==> src/rtl/arm_mem_pkg.sv <==
// Shared definitions for the MEM-stage SRAM controller: FSM state encoding,
// default address-map constants and the CPU-address to SRAM-word mapping.
package arm_mem_pkg;

    localparam logic [31:0] DEFAULT_BASE_ADDR   = 32'd1024;
    localparam int          DEFAULT_SRAM_ADDR_W = 18;

    // Phase counter width; large enough for the longest legal phase (15 clocks).
    localparam int CNT_W = 4;

    typedef enum logic [1:0] {
        IDLE = 2'd0,
        LO   = 2'd1,
        HI   = 2'd2,
        DONE = 2'd3
    } state_t;

    // Full-width word index of a CPU byte address; callers keep the low bits
    // they need, which gives the modulo-SRAM-size wrap for free.
    function automatic logic [31:0] sram_word_index(input logic [31:0] address,
                                                    input logic [31:0] base_addr);
        return (address - base_addr) >> 2;
    endfunction

endpackage

==> src/rtl/sram_phase_timer.sv <==
// Cycle counter for one 16-bit SRAM phase. Flags the final clock of the phase
// and restarts from zero whenever a new phase begins or the FSM is not in a phase.
module sram_phase_timer
    import arm_mem_pkg::*;
#(
    parameter int WAIT_CYCLES = 5
) (
    input  logic clk,
    input  logic rst,
    input  logic start,
    input  logic run,
    output logic last_cycle
);

    localparam logic [CNT_W-1:0] LAST_CNT = CNT_W'(WAIT_CYCLES - 1);

    logic [CNT_W-1:0] cnt;

    // Count up while a phase runs; wrap to zero at phase end, on start or when idle.
    always_ff @(posedge clk or posedge rst) begin
        if (rst) begin
            cnt <= '0;
        end else if (start || !run || last_cycle) begin
            cnt <= '0;
        end else begin
            cnt <= cnt + CNT_W'(1);
        end
    end

    assign last_cycle = run && (cnt == LAST_CNT);

endmodule

==> src/rtl/sram_controller.sv <==
// Word-to-halfword SRAM responder for the pipeline MEM stage. Each 32-bit
// request becomes two WAIT_CYCLES-long accesses (low half, then high half) on
// an asynchronous 16-bit SRAM; ready stays low while an access is in flight.
// Optional build macro SRAM_ADDR_CHECK_EN: reject misaligned/out-of-range
// requests in IDLE and flag them on err in the completing DONE cycle.
module sram_controller
    import arm_mem_pkg::*;
#(
    parameter int          WAIT_CYCLES = 5,
    parameter logic [31:0] BASE_ADDR   = DEFAULT_BASE_ADDR,
    parameter int          SRAM_ADDR_W = DEFAULT_SRAM_ADDR_W
) (
    input  logic                   clk,
    input  logic                   rst,
    input  logic                   wr_en,
    input  logic                   rd_en,
    input  logic [31:0]            address,
    input  logic [31:0]            write_data,
    output logic [31:0]            read_data,
    output logic                   ready,
    output logic [SRAM_ADDR_W-1:0] sram_addr,
    output logic [15:0]            sram_dq_out,
    input  logic [15:0]            sram_dq_in,
    output logic                   sram_dq_oe,
    output logic                   sram_we_n,
    output logic                   err
);

    localparam int WORD_W = SRAM_ADDR_W - 1;

    state_t state;
    state_t next_state;

    logic              req;
    logic              addr_bad;
    logic              accept;
    logic              last_cycle;
    logic              timer_start;
    logic              timer_run;
    logic [WORD_W-1:0] req_word;

    logic              op_write;
    logic [WORD_W-1:0] word_q;
    logic [31:0]       wdata_q;
    logic [15:0]       lo_q;

    assign req      = wr_en | rd_en;
    assign req_word = WORD_W'(sram_word_index(address, BASE_ADDR));

`ifdef SRAM_ADDR_CHECK_EN
    assign addr_bad = (address[1:0] != 2'b00)
                   || (address < BASE_ADDR)
                   || ((sram_word_index(address, BASE_ADDR) >> WORD_W) != 32'd0);
`else
    assign addr_bad = 1'b0;
`endif

    assign accept      = (state == IDLE) && req && !addr_bad;
    assign timer_run   = (state == LO) || (state == HI);
    assign timer_start = accept || ((state == LO) && last_cycle);

    sram_phase_timer #(
        .WAIT_CYCLES (WAIT_CYCLES)
    ) u_timer (
        .clk        (clk),
        .rst        (rst),
        .start      (timer_start),
        .run        (timer_run),
        .last_cycle (last_cycle)
    );

    // State register; reset aborts any access in flight straight to IDLE.
    always_ff @(posedge clk or posedge rst) begin
        if (rst) begin
            state <= IDLE;
        end else begin
            state <= next_state;
        end
    end

    // Next-state logic: IDLE -> LO -> HI -> DONE -> IDLE, or IDLE -> DONE on a rejected request.
    always_comb begin
        next_state = state;
        case (state)
            IDLE: begin
                if (req) begin
                    next_state = addr_bad ? DONE : LO;
                end
            end
            LO: begin
                if (last_cycle) begin
                    next_state = HI;
                end
            end
            HI: begin
                if (last_cycle) begin
                    next_state = DONE;
                end
            end
            DONE: begin
                next_state = IDLE;
            end
            default: begin
                next_state = IDLE;
            end
        endcase
    end

    // Capture the request when it is accepted; write wins when both strobes are high.
    always_ff @(posedge clk or posedge rst) begin
        if (rst) begin
            op_write <= 1'b0;
            word_q   <= '0;
            wdata_q  <= '0;
        end else if (accept) begin
            op_write <= wr_en;
            word_q   <= req_word;
            wdata_q  <= write_data;
        end
    end

    // Sample SRAM read data on each phase's last clock; the low half waits in a
    // shadow register so read_data only changes when the whole read completes.
    always_ff @(posedge clk or posedge rst) begin
        if (rst) begin
            lo_q      <= '0;
            read_data <= '0;
        end else if (!op_write && last_cycle) begin
            if (state == LO) begin
                lo_q <= sram_dq_in;
            end else if (state == HI) begin
                read_data <= {sram_dq_in, lo_q};
            end
        end
    end

`ifdef SRAM_ADDR_CHECK_EN
    logic err_q;

    // Remember whether the request taken in IDLE was rejected; shown only in DONE.
    always_ff @(posedge clk or posedge rst) begin
        if (rst) begin
            err_q <= 1'b0;
        end else if ((state == IDLE) && req) begin
            err_q <= addr_bad;
        end
    end

    assign err = err_q && (state == DONE);
`else
    assign err = 1'b0;
`endif

    // Bus and handshake outputs: strobe low for all but the last clock of a write phase.
    always_comb begin
        ready       = 1'b0;
        sram_addr   = {word_q, 1'b0};
        sram_dq_out = 16'h0000;
        sram_dq_oe  = 1'b0;
        sram_we_n   = 1'b1;
        case (state)
            IDLE: begin
                ready = !wr_en && !rd_en;
            end
            LO: begin
                if (op_write) begin
                    sram_dq_oe  = 1'b1;
                    sram_dq_out = wdata_q[15:0];
                    sram_we_n   = last_cycle;
                end
            end
            HI: begin
                sram_addr = {word_q, 1'b1};
                if (op_write) begin
                    sram_dq_oe  = 1'b1;
                    sram_dq_out = wdata_q[31:16];
                    sram_we_n   = last_cycle;
                end
            end
            DONE: begin
                ready = 1'b1;
            end
            default: begin
                ready = 1'b0;
            end
        endcase
    end

endmodule
==> config.mk <==
export PLATFORM = ihp-sg13g2
export DESIGN_NAME = sram_controller
export DESIGN_NICKNAME = d
export VERILOG_FILES = /design/src/rtl/arm_mem_pkg.sv /design/src/rtl/sram_phase_timer.sv /design/src/rtl/sram_controller.sv
export SDC_FILE = /design/constraint.sdc
export NUM_CORES = 1
export LEC_CHECK = 0
export BUFFER_PORTS_ARGS = -buffer_cell sg13g2_buf_2
export CAP_MARGIN = 20
export CORE_MARGIN = 20
export CORE_UTILIZATION = 55
export DETAILED_ROUTE_END_ITERATION = 10
export PLACE_DENSITY = 0.87
export SYNTH_ARGS = -nofsm -noshare
export SYNTH_HDL_FRONTEND = slang
export SYNTH_HIERARCHICAL = 1
export SYNTH_SLANG_ARGS = --single-unit
==> constraint.sdc <==
create_clock -name clk -period 5.6 [get_ports clk]
set_clock_uncertainty 0.15 [all_clocks]
set_input_delay 0.28 -clock clk [delete_from_list [all_inputs] [get_ports clk]]
set_output_delay 0.28 -clock clk [all_outputs]
set_load 0.01 [all_outputs]
* Word-level counts from Yosys, hierarchy flattened
Index checks and enable logic that the tools add are counted.
Widths: inputs -> output; s select.
** Storage, ports and cells
- Output and inout bits :: 70
- Bits of input ports :: 84
- Word-level logic and storage cells :: 50
- Flip-flop bits (word level) :: 104
** Operators by class
- Add/subtract/negate cells :: 2
- Bitwise operators :: 2
- Muxes and demuxes :: 14
- Eq/ne operators :: 7
- Reduce and logical (&&, ||, !) cells :: 18
** Operator list (count)
- $mux 16 :: 2
- $pmux 16 s2 :: 1
- $sub 19x11->19 const B :: 1
- $pmux 2 s4 :: 1
- $mux 2 :: 3
- $ne 2x2->1 const B :: 3
- $reduce_and 3->1 :: 2
- $logic_and 1x1->1 :: 5
- $mux 1 :: 5
- $add 4x1->4 const B :: 1
- $eq 2x2->1 const B :: 2
- $eq 4x3->1 const B :: 1
- $logic_not 1->1 :: 4
- $logic_or 1x1->1 :: 4
- $mux 4 :: 1
- $eq 2x1->1 const B :: 1
- $logic_not 2->1 :: 1
- $pmux 1 s2 :: 1
- $reduce_and 2->1 :: 1
- $reduce_or 2->1 :: 1
- $not 1->1 :: 1
- $or 1x1->1 :: 1

* Longest topological paths before layout
Gate-level depths: netlist of the first run.
- Depth in word-level cells :: 8
- Depth in mapped cells :: 9

* By module
Netlist of the first run, hierarchy kept.
** By module, submodules not included
- sram_controller :: sequential area each 4898.9 µm², cells an instance 298, instances 1, area each 7645.2 µm²
- sram_phase_timer :: sequential area each 196.0 µm², cells an instance 20, instances 1, area each 357.4 µm²

* Worst setup path before layout of the first run
OpenSTA, ideal clock, no wires.
- Path type :: register -> register
- Start point :: register state[0]
- End point :: register lo_q[10]
- Setup slack :: 4.060 ns
- Required time :: 5.328 ns
- Arrival :: 1.268 ns
- Period minus slack after synthesis :: 1.540 ns
- Cell stages (with the launch flop) :: 10
- Cell sequence :: dfrbpq_1 -> nor2b_2 -> buf_8 -> or2_1 -> nand2b_1 -> nor2b_1 -> nand2_2 -> nor2_2 -> buf_8 -> mux2_1
** Between the ends
- Cells in the longest elaborated chain, start to end :: 5
- Elaborated cells between the ends (all ways) :: 6
- Classes of those cells :: 2 x eq/ne; 4 x reduce/logical
** Ends and longest elaborated chain
- start: declaration :: line sram_controller.sv:31 : state_t state;
- start signal: assignment :: line sram_controller.sv:77 : state <= next_state;
- $eq 2x1->1 / $eq 2x2->1 (equally long branches) :: line sram_controller.sv:59 : assign timer_run = (state == LO) || (state == HI);
- $logic_or 1x1->1 (*) :: line sram_controller.sv:59
- $logic_and 1x1->1 (*) :: line sram_phase_timer.sv:30 : assign last_cycle = run && (cnt == LAST_CNT);
- named net last_cycle :: line sram_controller.sv:37 : logic last_cycle;
- $logic_and 1x1->1 (*) :: line sram_controller.sv:128 : end else if (!op_write && last_cycle) begin
- $reduce_and 2->1 (no line) (*)
- end signal: assignment :: line sram_controller.sv:130 : lo_q <= sram_dq_in;
- end: declaration :: line sram_controller.sv:45 : logic [15:0] lo_q;
Mark *: on every way through the listed nets, which the timed path passes. The rest lies on a longest branch.
A chain may end at the register's enable or synchronous reset.

* Worst setup path after layout of the first run
- Start point :: register state[1]
- End point :: register read_data[1]
** Between the ends
- Cells in the longest elaborated chain, start to end :: 5
- Elaborated cells between the ends (all ways) :: 7
- Classes of those cells :: 2 x eq/ne; 1 x bitwise; 4 x reduce/logical
** Ends and longest elaborated chain
- $eq 2x1->1 / $eq 2x2->1 (equally long branches) :: line sram_controller.sv:59
- $logic_or 1x1->1 (*) :: line sram_controller.sv:59
- $logic_and 1x1->1 (*) :: line sram_phase_timer.sv:30
- named net last_cycle :: line sram_controller.sv:37
- $logic_and 1x1->1 (*) :: line sram_controller.sv:128
- $reduce_and 3->1 (no line) (*)
- end signal: assignment :: line sram_controller.sv:132 : read_data <= {sram_dq_in, lo_q};
- end: declaration :: line sram_controller.sv:19 : output logic [31:0] read_data,
Marks and branches as above.

==> results.yml, run 1 <==
drt:
  routed_wl_um: 17370
  wire_per_inst_um: 31.29
  drc: 0
  vias: 3332
  dr.pass1.iters: 4
  ant_nets: 0
  drtIter0Drc: 208
  post_drt_via_cell_ratio: 6.004
floorplanning:
  die_x_um: 160.6
  core_area_um2: 14060
  fp.dieH_um: 160.6
  tapCellCount: 0
  num_rows: 31
  start_util_pct: 56.92
  die-area_um2: 25800
  ios: 154
sta:
  rsz0062_at_grt: "no"
  fin_ws_ns: 3.318
  worst_slew_pin_slew_ns: 0.3517
  fin_crit_sh_pct: 40.76
  drv_slew: 0
  relSlewSlack_pct: 85.97
  hold_viol_final: 0
  post-route-min-period_ns: 2.282
  tns_ns: 0
  setup_viol_count_final: 0
  whs_ns: 0.03149
  drv_fanout: 1
  max_freq_mhz: 438.1
global_routing:
  grt_usage_pct: 9.127
  grt_pass1_wl_um: 26290
  gr-total-overflow: 0
  antenna_found_initial: 0
  grt_pass1_vias: 3500
  grt_max_degree: 17
pwr:
  sequentialPowerShare_pct: 60.2
  vdd_drop_max_uv: 2538
  p_sw_uw: 521.9
  power_per_cell_area_nw_per_um2: 227.1
  internal_power_uw: 1892
  power_frac_clock_pct: 16.4
  power_leakage_uw: 0.3200
  switching_share_pct: 21.62
  comb_power_share_pct: 23.4
setup_path:
  arrival_ns: 2.34
  cp_top_family: "simple AND/OR/NAND/NOR gates"
  start_kind: "flip-flop"
  path_buf_inv: 2
  worstSetupPathType: "flip-flop to flip-flop"
  crit_chain: "nor2b_1 > or2_1 > nand2b_1 > nor2b_1 > nand3b_1 > buf_1 > buf_1 > mux2_1"
  cp.required_ns: 5.66
  critPathCaptureType: "flip-flop"
  cp_slowest_cell: "nand3b_1"
  path_max_fanout: 8
  crit_path_max_incr_delay_ns: 0.38
synth:
  synth_seq_cells: 104
  yosysWarnings: 4
  synthTopCellsByArea: "dfrbpq_1 64%, mux2_1 20%, a22oi_1 2.6%, nor2b_1 2.4%, buf_8 1.8%"
  syn_inst: 318
  syn_area_um2: 8003
  synth.net_count: 402
  synth_seq_area_share_pct: 63.66
  netlist-cell-type-count: 29
  avgSynthCellArea_um2: 25.17
  synth_top_area_cell: "dfrbpq_1"
  yosysTopAreaCellShare_pct: 63.66
placement:
  place_ws_ns: 3.308
  dp_hpwl_um: 11960
  port_buffers: 137
  gp_congestion: 0.5656
final_layout:
  area_growth_pct: 32.78
  diodes: 0
  drive_gt1_share_pct: 28.83
  final_nets: 633
clock_network:
  clock_path_buffers: 2
  clkSinkCount: 104
  clkLatencyLatePin_ns: 0.33
  cts_setup_buffers: 0
  numCtsBuffers: 17
  cts_tree: "built"
  cts_max_level: 4
  cts-root-buf: "buf_4"
  clk_pin_slew_ns: 0.04
status:
  status: "finished, violations left"
  violations: "max-fanout violations"
run:
  maxCapViolations: 0
worst_hold_path:
  min_path_type: "input port to flip-flop"
-- layout make-up --
cell class / count / area [µm²]
Clock buffer: 17 / 391.9
Clock inverter: 8 / 43.55
Fill cell: 506 / 3435
Inverter: 5 / 27.22
Multi-Input combinational cell: 189 / 2611
Sequential cell: 104 / 5095
Tie cell: 1 / 7.258
Timing Repair Buffer: 231 / 2451
-- final timing paths --
path	start	to	slack (ns)	cells past startpoint
min in group asynchronous	rst	u_timer/cnt[3]	0.08	2
min reg2reg	word_q[16]	word_q[16]	0.14	2
max reg2reg	state[1]	read_data[1]	3.32	8
max in group asynchronous	rst	word_q[3]	4.12	7
max	state[1]	read_data[1]	3.32	8
min	address[18]	word_q[16]	0.03	3
-- power by group through the flow --
stage                     Combinational, µW  Sequential (µW)  Clock [µW]
final                                   564             1450         396
after global routing                    609             1470         429
after global placement                  509             1440           0
after CTS                               554             1450         404
after floorplan                         353             1440           0
after detailed placement                528             1450           0
-- metal layers --
layer | wire length (µm) | track usage (%)
Metal3 | 7078 | 12.86
Metal5 | 0 | 0
Metal4 | 471 | 0
Metal2 | 9817 | 25.16
-- cell families (layout without fill, tap and decap cells) --
| logic type | count (synthesis) | count (layout) | synth area share [%] |
|---|---|---|---|
| flip-flops | 104 | 104 | 63.66 |
| multiplexers | 88 | 88 | 19.95 |
| AND/OR/NAND/NOR | 61 | 61 | 7.006 |
| AO/OA/AOI/OAI | 31 | 31 | 4.027 |
| buffers and inverters | 24 | 261 | 3.628 |
| XOR/XNOR | 9 | 9 | 1.632 |
| other | 1 | 1 | 0.09069 |
-- tightest hold or removal path: cells and delay by family --
family / cells / cell delay (ns)
AO/OA/AOI/OAI: 1 / 0.06
XOR/XNOR: 1 / 0.09
buffers and inverters: 1 / 0.06
-- cell usage in the layout (no fill, tap or decap), types with 4 or more instances in the layout --
master	Yosys	routed
dlygate4sd3_1	0	58
xor2_1	4	4
xnor2_1	5	5
buf_2	3	137
dfrbpq_1	104	104
o21ai_1	10	10
a22oi_1	19	19
nor2b_1	21	21
nor2_1	8	8
buf_1	7	36
nand2_1	13	13
buf_8	6	16
inv_1	5	13
mux2_1	88	88
-- flip-flops by register name, indices dropped and copies added (netlist names) --
signal       flops
op_write         1
read_data       32
word_q          17
state            2
lo_q            16
u_timer/cnt      4
wdata_q         32
-- Yosys cell counts, drive strengths merged --
master / instances
a21o: 2
a22oi: 19
and2: 2
and3: 1
buf: 19
dfrbpq: 104
inv: 5
mux2: 88
nand2: 14
nand2b: 4
nand3b: 2
nor2: 9
nor2b: 22
nor3: 4
nor4: 2
o21ai: 10
or2: 1
tielo: 1
xnor2: 5
xor2: 4
-- repair_timing --
item                                    4_1_cts  5_1_grt
endpoints found under the setup margin        0        0
gates resized for setup                       0        0
hold endpoints to repair                     68        2
hold buffers                                 57        1
-- through the flow --
stage	instance area (µm²)	utilization, %	total power [µW]	cells
finish	10630	75.57	2414	555
global route	10630	75.57	2510	555
CTS	10610	75.46	2406	554
detailed placement	9244	65.74	1982	472
global placement	9244	65.74	1953	472
floorplan	8003	-	1795	318
Power figures use the tool's default switching activity.
==> inputs of run 2 (changes only) <==
--- a/config.mk
+++ b/config.mk
@@ -8,9 +8,9 @@
 export BUFFER_PORTS_ARGS = -buffer_cell sg13g2_buf_2
 export CAP_MARGIN = 20
 export CORE_MARGIN = 20
-export CORE_UTILIZATION = 55
+export CORE_UTILIZATION = 46
 export DETAILED_ROUTE_END_ITERATION = 10
-export PLACE_DENSITY = 0.87
+export PLACE_DENSITY = 0.77
 export SYNTH_ARGS = -nofsm -noshare
 export SYNTH_HDL_FRONTEND = slang
 export SYNTH_HIERARCHICAL = 1
==> constraint.sdc (replaced) <==
create_clock -name clk -period 1.9 [get_ports clk]
set_clock_uncertainty 0.15 [all_clocks]
set_input_delay 0.095 -clock clk [delete_from_list [all_inputs] [get_ports clk]]
set_output_delay 0.095 -clock clk [all_outputs]
set_load 0.01 [all_outputs]
==> results.yml, run 2 (same netlist as run 1, synthesis figures left out) <==
status:
  status: "finished, violations left"
  violations: "max-fanout violations"
floorplanning:
  core_area_um2: 16900
  fp.dieH_um: 171.9
  start_util_pct: 47.35
  die-area_um2: 29550
  tapCellCount: 0
  num_rows: 34
  die_x_um: 171.9
  ios: 154
sta:
  max_freq_mhz: 570.3
  rsz0062_at_grt: "no"
  hold_viol_final: 0
  drv_slew: 0
  fin_ws_ns: 0.1466
  worst_slew_pin_slew_ns: 0.3808
  post-route-min-period_ns: 1.753
  setup_viol_count_final: 0
  drv_fanout: 1
  tns_ns: 0
  fin_crit_sh_pct: 92.28
  relSlewSlack_pct: 84.81
pwr:
  power_leakage_uw: 0.4752
  vdd_drop_max_uv: 6528
  power_per_cell_area_nw_per_um2: 647.0
global_routing:
  grt_pass1_wl_um: 25210
  grt_usage_pct: 7.631
  gr-total-overflow: 0
  antenna_found_initial: 0
  grt_pass1_vias: 3597
  grt_max_degree: 17
setup_path:
  cp.required_ns: 1.65
  start_kind: "flip-flop"
  arrival_ns: 1.51
  worstSetupPathType: "flip-flop to output port"
  critPathCaptureType: "output port"
  path_max_fanout: 8
drt:
  ant_nets: 0
  routed_wl_um: 16460
  routed.top_layer: "Metal5"
  wirelength_metal2_um: 8860
  drtIter0Drc: 91
  wire_per_inst_um: 28.28
  dr.pass1.iters: 4
  wl_metal4_um: 204
  drc: 0
  post_drt_via_cell_ratio: 5.538
  wl_metal3_um: 7384
  vias: 3223
clock_network:
  clkLatencyLatePin_ns: 0.33
  cts_max_level: 4
  cts_tree: "built"
  clk_pin_slew_ns: 0.04
  cts-root-buf: "buf_4"
  clkSinkCount: 104
  clock_path_buffers: 2
  numCtsBuffers: 17
final_layout:
  layout_common_cells: "146 x buf_2, 104 x dfrbpq_1, 88 x mux2_1"
  nFillCells: 729
  final_nets: 660
  fin_util_pct: 65.34
  mostFrequentLayoutCell: "buf_2"
  area_growth_pct: 38.00
  diodes: 0
  reg_top3: "read_data (32), wdata_q (32), word_q (17)"
  drive_gt1_share_pct: 29.73
placement:
  place_ws_ns: 0.1511
  dp_hpwl_um: 11750
  gp_congestion: 0.5670
  port_buffers: 137
worst_hold_path:
  min_path_type: "input port to flip-flop"
run:
  maxCapViolations: 0
==> run 2: cell types whose count changed in the layout (fill, tap and decap cells not counted), sizes merged <==
cell / before / now
dlygate4sd3: 58 / 76
buf: 190 / 199
==> run 2: repair_timing <==
item / CTS / global route
endpoints found under the hold margin: 89 / 0
setup buffers: 0 / 1
setup endpoints to repair: 0 / 23
hold buffers: 76 / 0
resized for setup: 0 / 2
==> run 2: final timing paths <==
| kind | from | endpoint | slack (ns) | cells after the start |
|---|---|---|---|---|
| max | state[0] | sram_dq_out[8] | 0.15 | 6 |
| max reg2reg | state[0] | lo_q[5] | 0.20 | 8 |
| min in group asynchronous | rst | read_data[17] | 0.26 | 3 |
| min | rd_en | state[0] | 0.03 | 4 |
| max in group asynchronous | rst | wdata_q[1] | 0.80 | 5 |
| min reg2reg | word_q[14] | word_q[14] | 0.14 | 2 |
==> run 2: per-stage QoR <==
step	total power (µW)	instances	instance area (µm²)	hold slack (ns)
floorplan	5279	318	8005	0.02653
global placement	5800	480	9350	0.1221
detailed placement	5867	480	9350	0.1261
CTS	7167	581	11030	0.02805
global route	7453	582	11040	0.05032
finish	7146	582	11040	0.03261
==> run 2: routing by layer <==
| layer | track usage (%) | vias to the layer above |
|---|---|---|
| Metal4 | 0.1407 | 2 |
| Metal1 | - | 1718 |
| Metal2 | 19.14 | 1464 |
| Metal5 | 0 | - |
| Metal3 | 12.07 | 39 |
==> run 2: area by class of cell <==
type / instances / area (µm²) / share of cell area, %
clock inverters: 8 / 43.55 / 0.3943
inverters: 5 / 29.03 / 0.2629
repair buffers: 258 / 2867 / 25.96
tie cells: 1 / 7.258 / 0.06571
clock buffers: 17 / 391.9 / 3.549
flip-flops and latches: 104 / 5095 / 46.13
multi-input cells: 189 / 2611 / 23.64
==> run 2: worst max-delay path, cell delays in order, from the launching register on <==
cell      delay (ns)
dfrbpq_1        0.23
nor2b_2         0.19
buf_1           0.20
buf_1           0.23
a22oi_1         0.12
nor2b_1         0.09
buf_2           0.11
==> run 2: power by group <==
part	internal [µW]	switching [µW]	total [µW]
logic	1020	693	1720
clock network	648	525	1170
registers	3980	277	4260
==> inputs of run 3 (changes only) <==
--- a/config.mk
+++ b/config.mk
@@ -9,6 +9,7 @@
 export CAP_MARGIN = 20
 export CORE_MARGIN = 20
 export CORE_UTILIZATION = 46
+export CTS_BUF_LIST = sg13g2_buf_4 sg13g2_buf_8 sg13g2_buf_16
 export DETAILED_ROUTE_END_ITERATION = 10
 export PLACE_DENSITY = 0.77
 export SYNTH_ARGS = -nofsm -noshare
==> results.yml, run 3 (same netlist as run 1, synthesis figures left out) <==
status:
  status: "finished, violations left"
  violations: "max-fanout violations"
pwr:
  p_sw_uw: 1614
  vdd_drop_max_uv: 6381
  power_leakage_uw: 0.4608
  sequentialPowerShare_pct: 53.6
  power_per_cell_area_nw_per_um2: 694.4
  comb_power_share_pct: 22.2
  internal_power_uw: 6333
  switching_share_pct: 20.31
  power_frac_clock_pct: 24.2
sta:
  rsz0062_at_grt: "no"
  tns_ns: 0
  drv_slew: 0
  post-route-min-period_ns: 1.796
  worst_slew_pin_slew_ns: 0.3673
  hold_viol_final: 0
  relSlewSlack_pct: 85.35
  max_freq_mhz: 556.7
  fin_crit_sh_pct: 94.54
  setup_viol_count_final: 0
  drv_fanout: 1
setup_path:
  critPathCaptureType: "output port"
  start_kind: "flip-flop"
  worstSetupPathType: "flip-flop to output port"
  r2r-end: "read_data[25]"
  reg2regPathDepth: 7
  path_max_fanout: 5
  r2r_setup_slack_ns: 0.13
  cp.required_ns: 1.65
  arrival_ns: 1.55
  reg2reg_from: "state[0]"
run:
  maxCapViolations: 0
drt:
  post_drt_via_cell_ratio: 5.545
  drtIter0Drc: 99
  dr.pass1.iters: 4
  drc: 0
  vias: 3238
  routed_wl_um: 17070
  wire_per_inst_um: 29.22
  ant_nets: 0
clock_network:
  cts-root-buf: "buf_4"
  cts_max_level: 4
  clkSinkCount: 104
  cts_setup_buffers: 0
  clk_pin_slew_ns: 0.04
  numCtsBuffers: 17
  clkLatencyLatePin_ns: 0.46
  clock_path_buffers: 2
  cts_tree: "built"
final_layout:
  layout_common_cells: "148 x buf_2, 104 x dfrbpq_1, 88 x mux2_1"
  fin_util_pct: 67.71
  nFillCells: 706
  reg_top3: "read_data (32), wdata_q (32), word_q (17)"
  diodes: 0
  final_nets: 662
  area_growth_pct: 43.01
  drive_gt1_share_pct: 30.31
  fin_cells: 584
  mostFrequentLayoutCell: "buf_2"
global_routing:
  grt_max_degree: 17
  antenna_found_initial: 0
  gr-total-overflow: 0
  grt_pass1_vias: 3621
  grt_usage_pct: 7.975
  grt_pass1_wl_um: 26310
floorplanning:
  die_x_um: 171.9
  core_area_um2: 16900
  num_rows: 34
  die-area_um2: 29550
  fp.dieH_um: 171.9
  ios: 154
  tapCellCount: 0
  start_util_pct: 47.35
placement:
  dpl.cell_count: 480
  port_buffers: 137
  dp_hpwl_um: 11750
  gp_congestion: 0.5670
worst_hold_path:
  min_path_type: "input port to flip-flop"
  min_from: "write_data[10]"
  whs_path_depth: 3
  hold_end: "wdata_q[10]"
-- run 3: cell types whose count changed in the layout (fill, tap and decap cells not counted), sizes merged --
cell and change:
dlygate4sd3 +3, buf -1
-- run 3: power groups by stage --
stage / clock, µW / combinational, µW / sequential [µW]
after floorplan: 0 / 1040 / 4240
after global placement: 0 / 1540 / 4260
after detailed placement: 0 / 1580 / 4290
after CTS: 1970 / 1740 / 4260
after global routing: 2040 / 1900 / 4320
final: 1930 / 1760 / 4260
-- run 3: cell type report --
cell class	instances	area [µm²]	area share [%]
tie	1	7.258	0.06341
inverter	5	29.03	0.2536
clock buffer	17	740.3	6.468
clock inverter	8	43.55	0.3805
multi-input combinational	189	2618	22.88
timing repair buffer	260	2912	25.44
sequential	104	5095	44.52
-- run 3: metal layers --
layer / global-route usage (%) / routed length (µm)
Metal2: 20.66 / 9434
Metal3: 12.12 / 7434
Metal4: 0.1407 / 196
Metal5: 0 / 0
-- run 3: through the flow --
step | instance area (µm²) | power [µW] | worst slack (ns) | hold WS, ns
2_1_floorplan | 8005 | 5279 | 0.3605 | 0.02653
3_3_place_gp | 9350 | 5800 | 0.2336 | 0.1221
3_5_place_dp | 9350 | 5867 | 0.1511 | 0.1261
4_1_cts | 11430 | 7968 | 0.01271 | 0.01881
5_1_grt | 11450 | 8271 | 0.01487 | 0.02432
6_report | 11450 | 7948 | 0.1037 | 0.04252
-- run 3: worst max path at each step --
| stage | start | to | cells past startpoint | slack (ns) |
|---|---|---|---|---|
| 2_1_floorplan | state[0] | lo_q[10] | 9 | 0.36 |
| 3_3_place_gp | state[0] | read_data[12] | 7 | 0.23 |
| 3_5_place_dp | state[0] | read_data[24] | 7 | 0.15 |
| 4_1_cts | state[0] | sram_dq_out[8] | 6 | 0.01 |
| 5_1_grt | state[0] | sram_we_n | 7 | 0.01 |
| 6_report | state[0] | sram_we_n | 7 | 0.10 |
-- run 3: timing repair --
item | in CTS | in global routing
gates cloned | 0 | 0
hold buffers | 79 | 0
endpoints found under the hold margin | 102 | 0
gates resized for setup | 2 | 6
endpoints found under the setup margin | 8 | 24
-- run 3: critical path, cell delays in order (launching register included) --
cell	delay [ns]
dfrbpq_1	0.24
nor2b_2	0.19
or2_1	0.14
nand2b_1	0.11
nor2b_2	0.09
buf_1	0.13
nand2b_1	0.10
buf_2	0.09
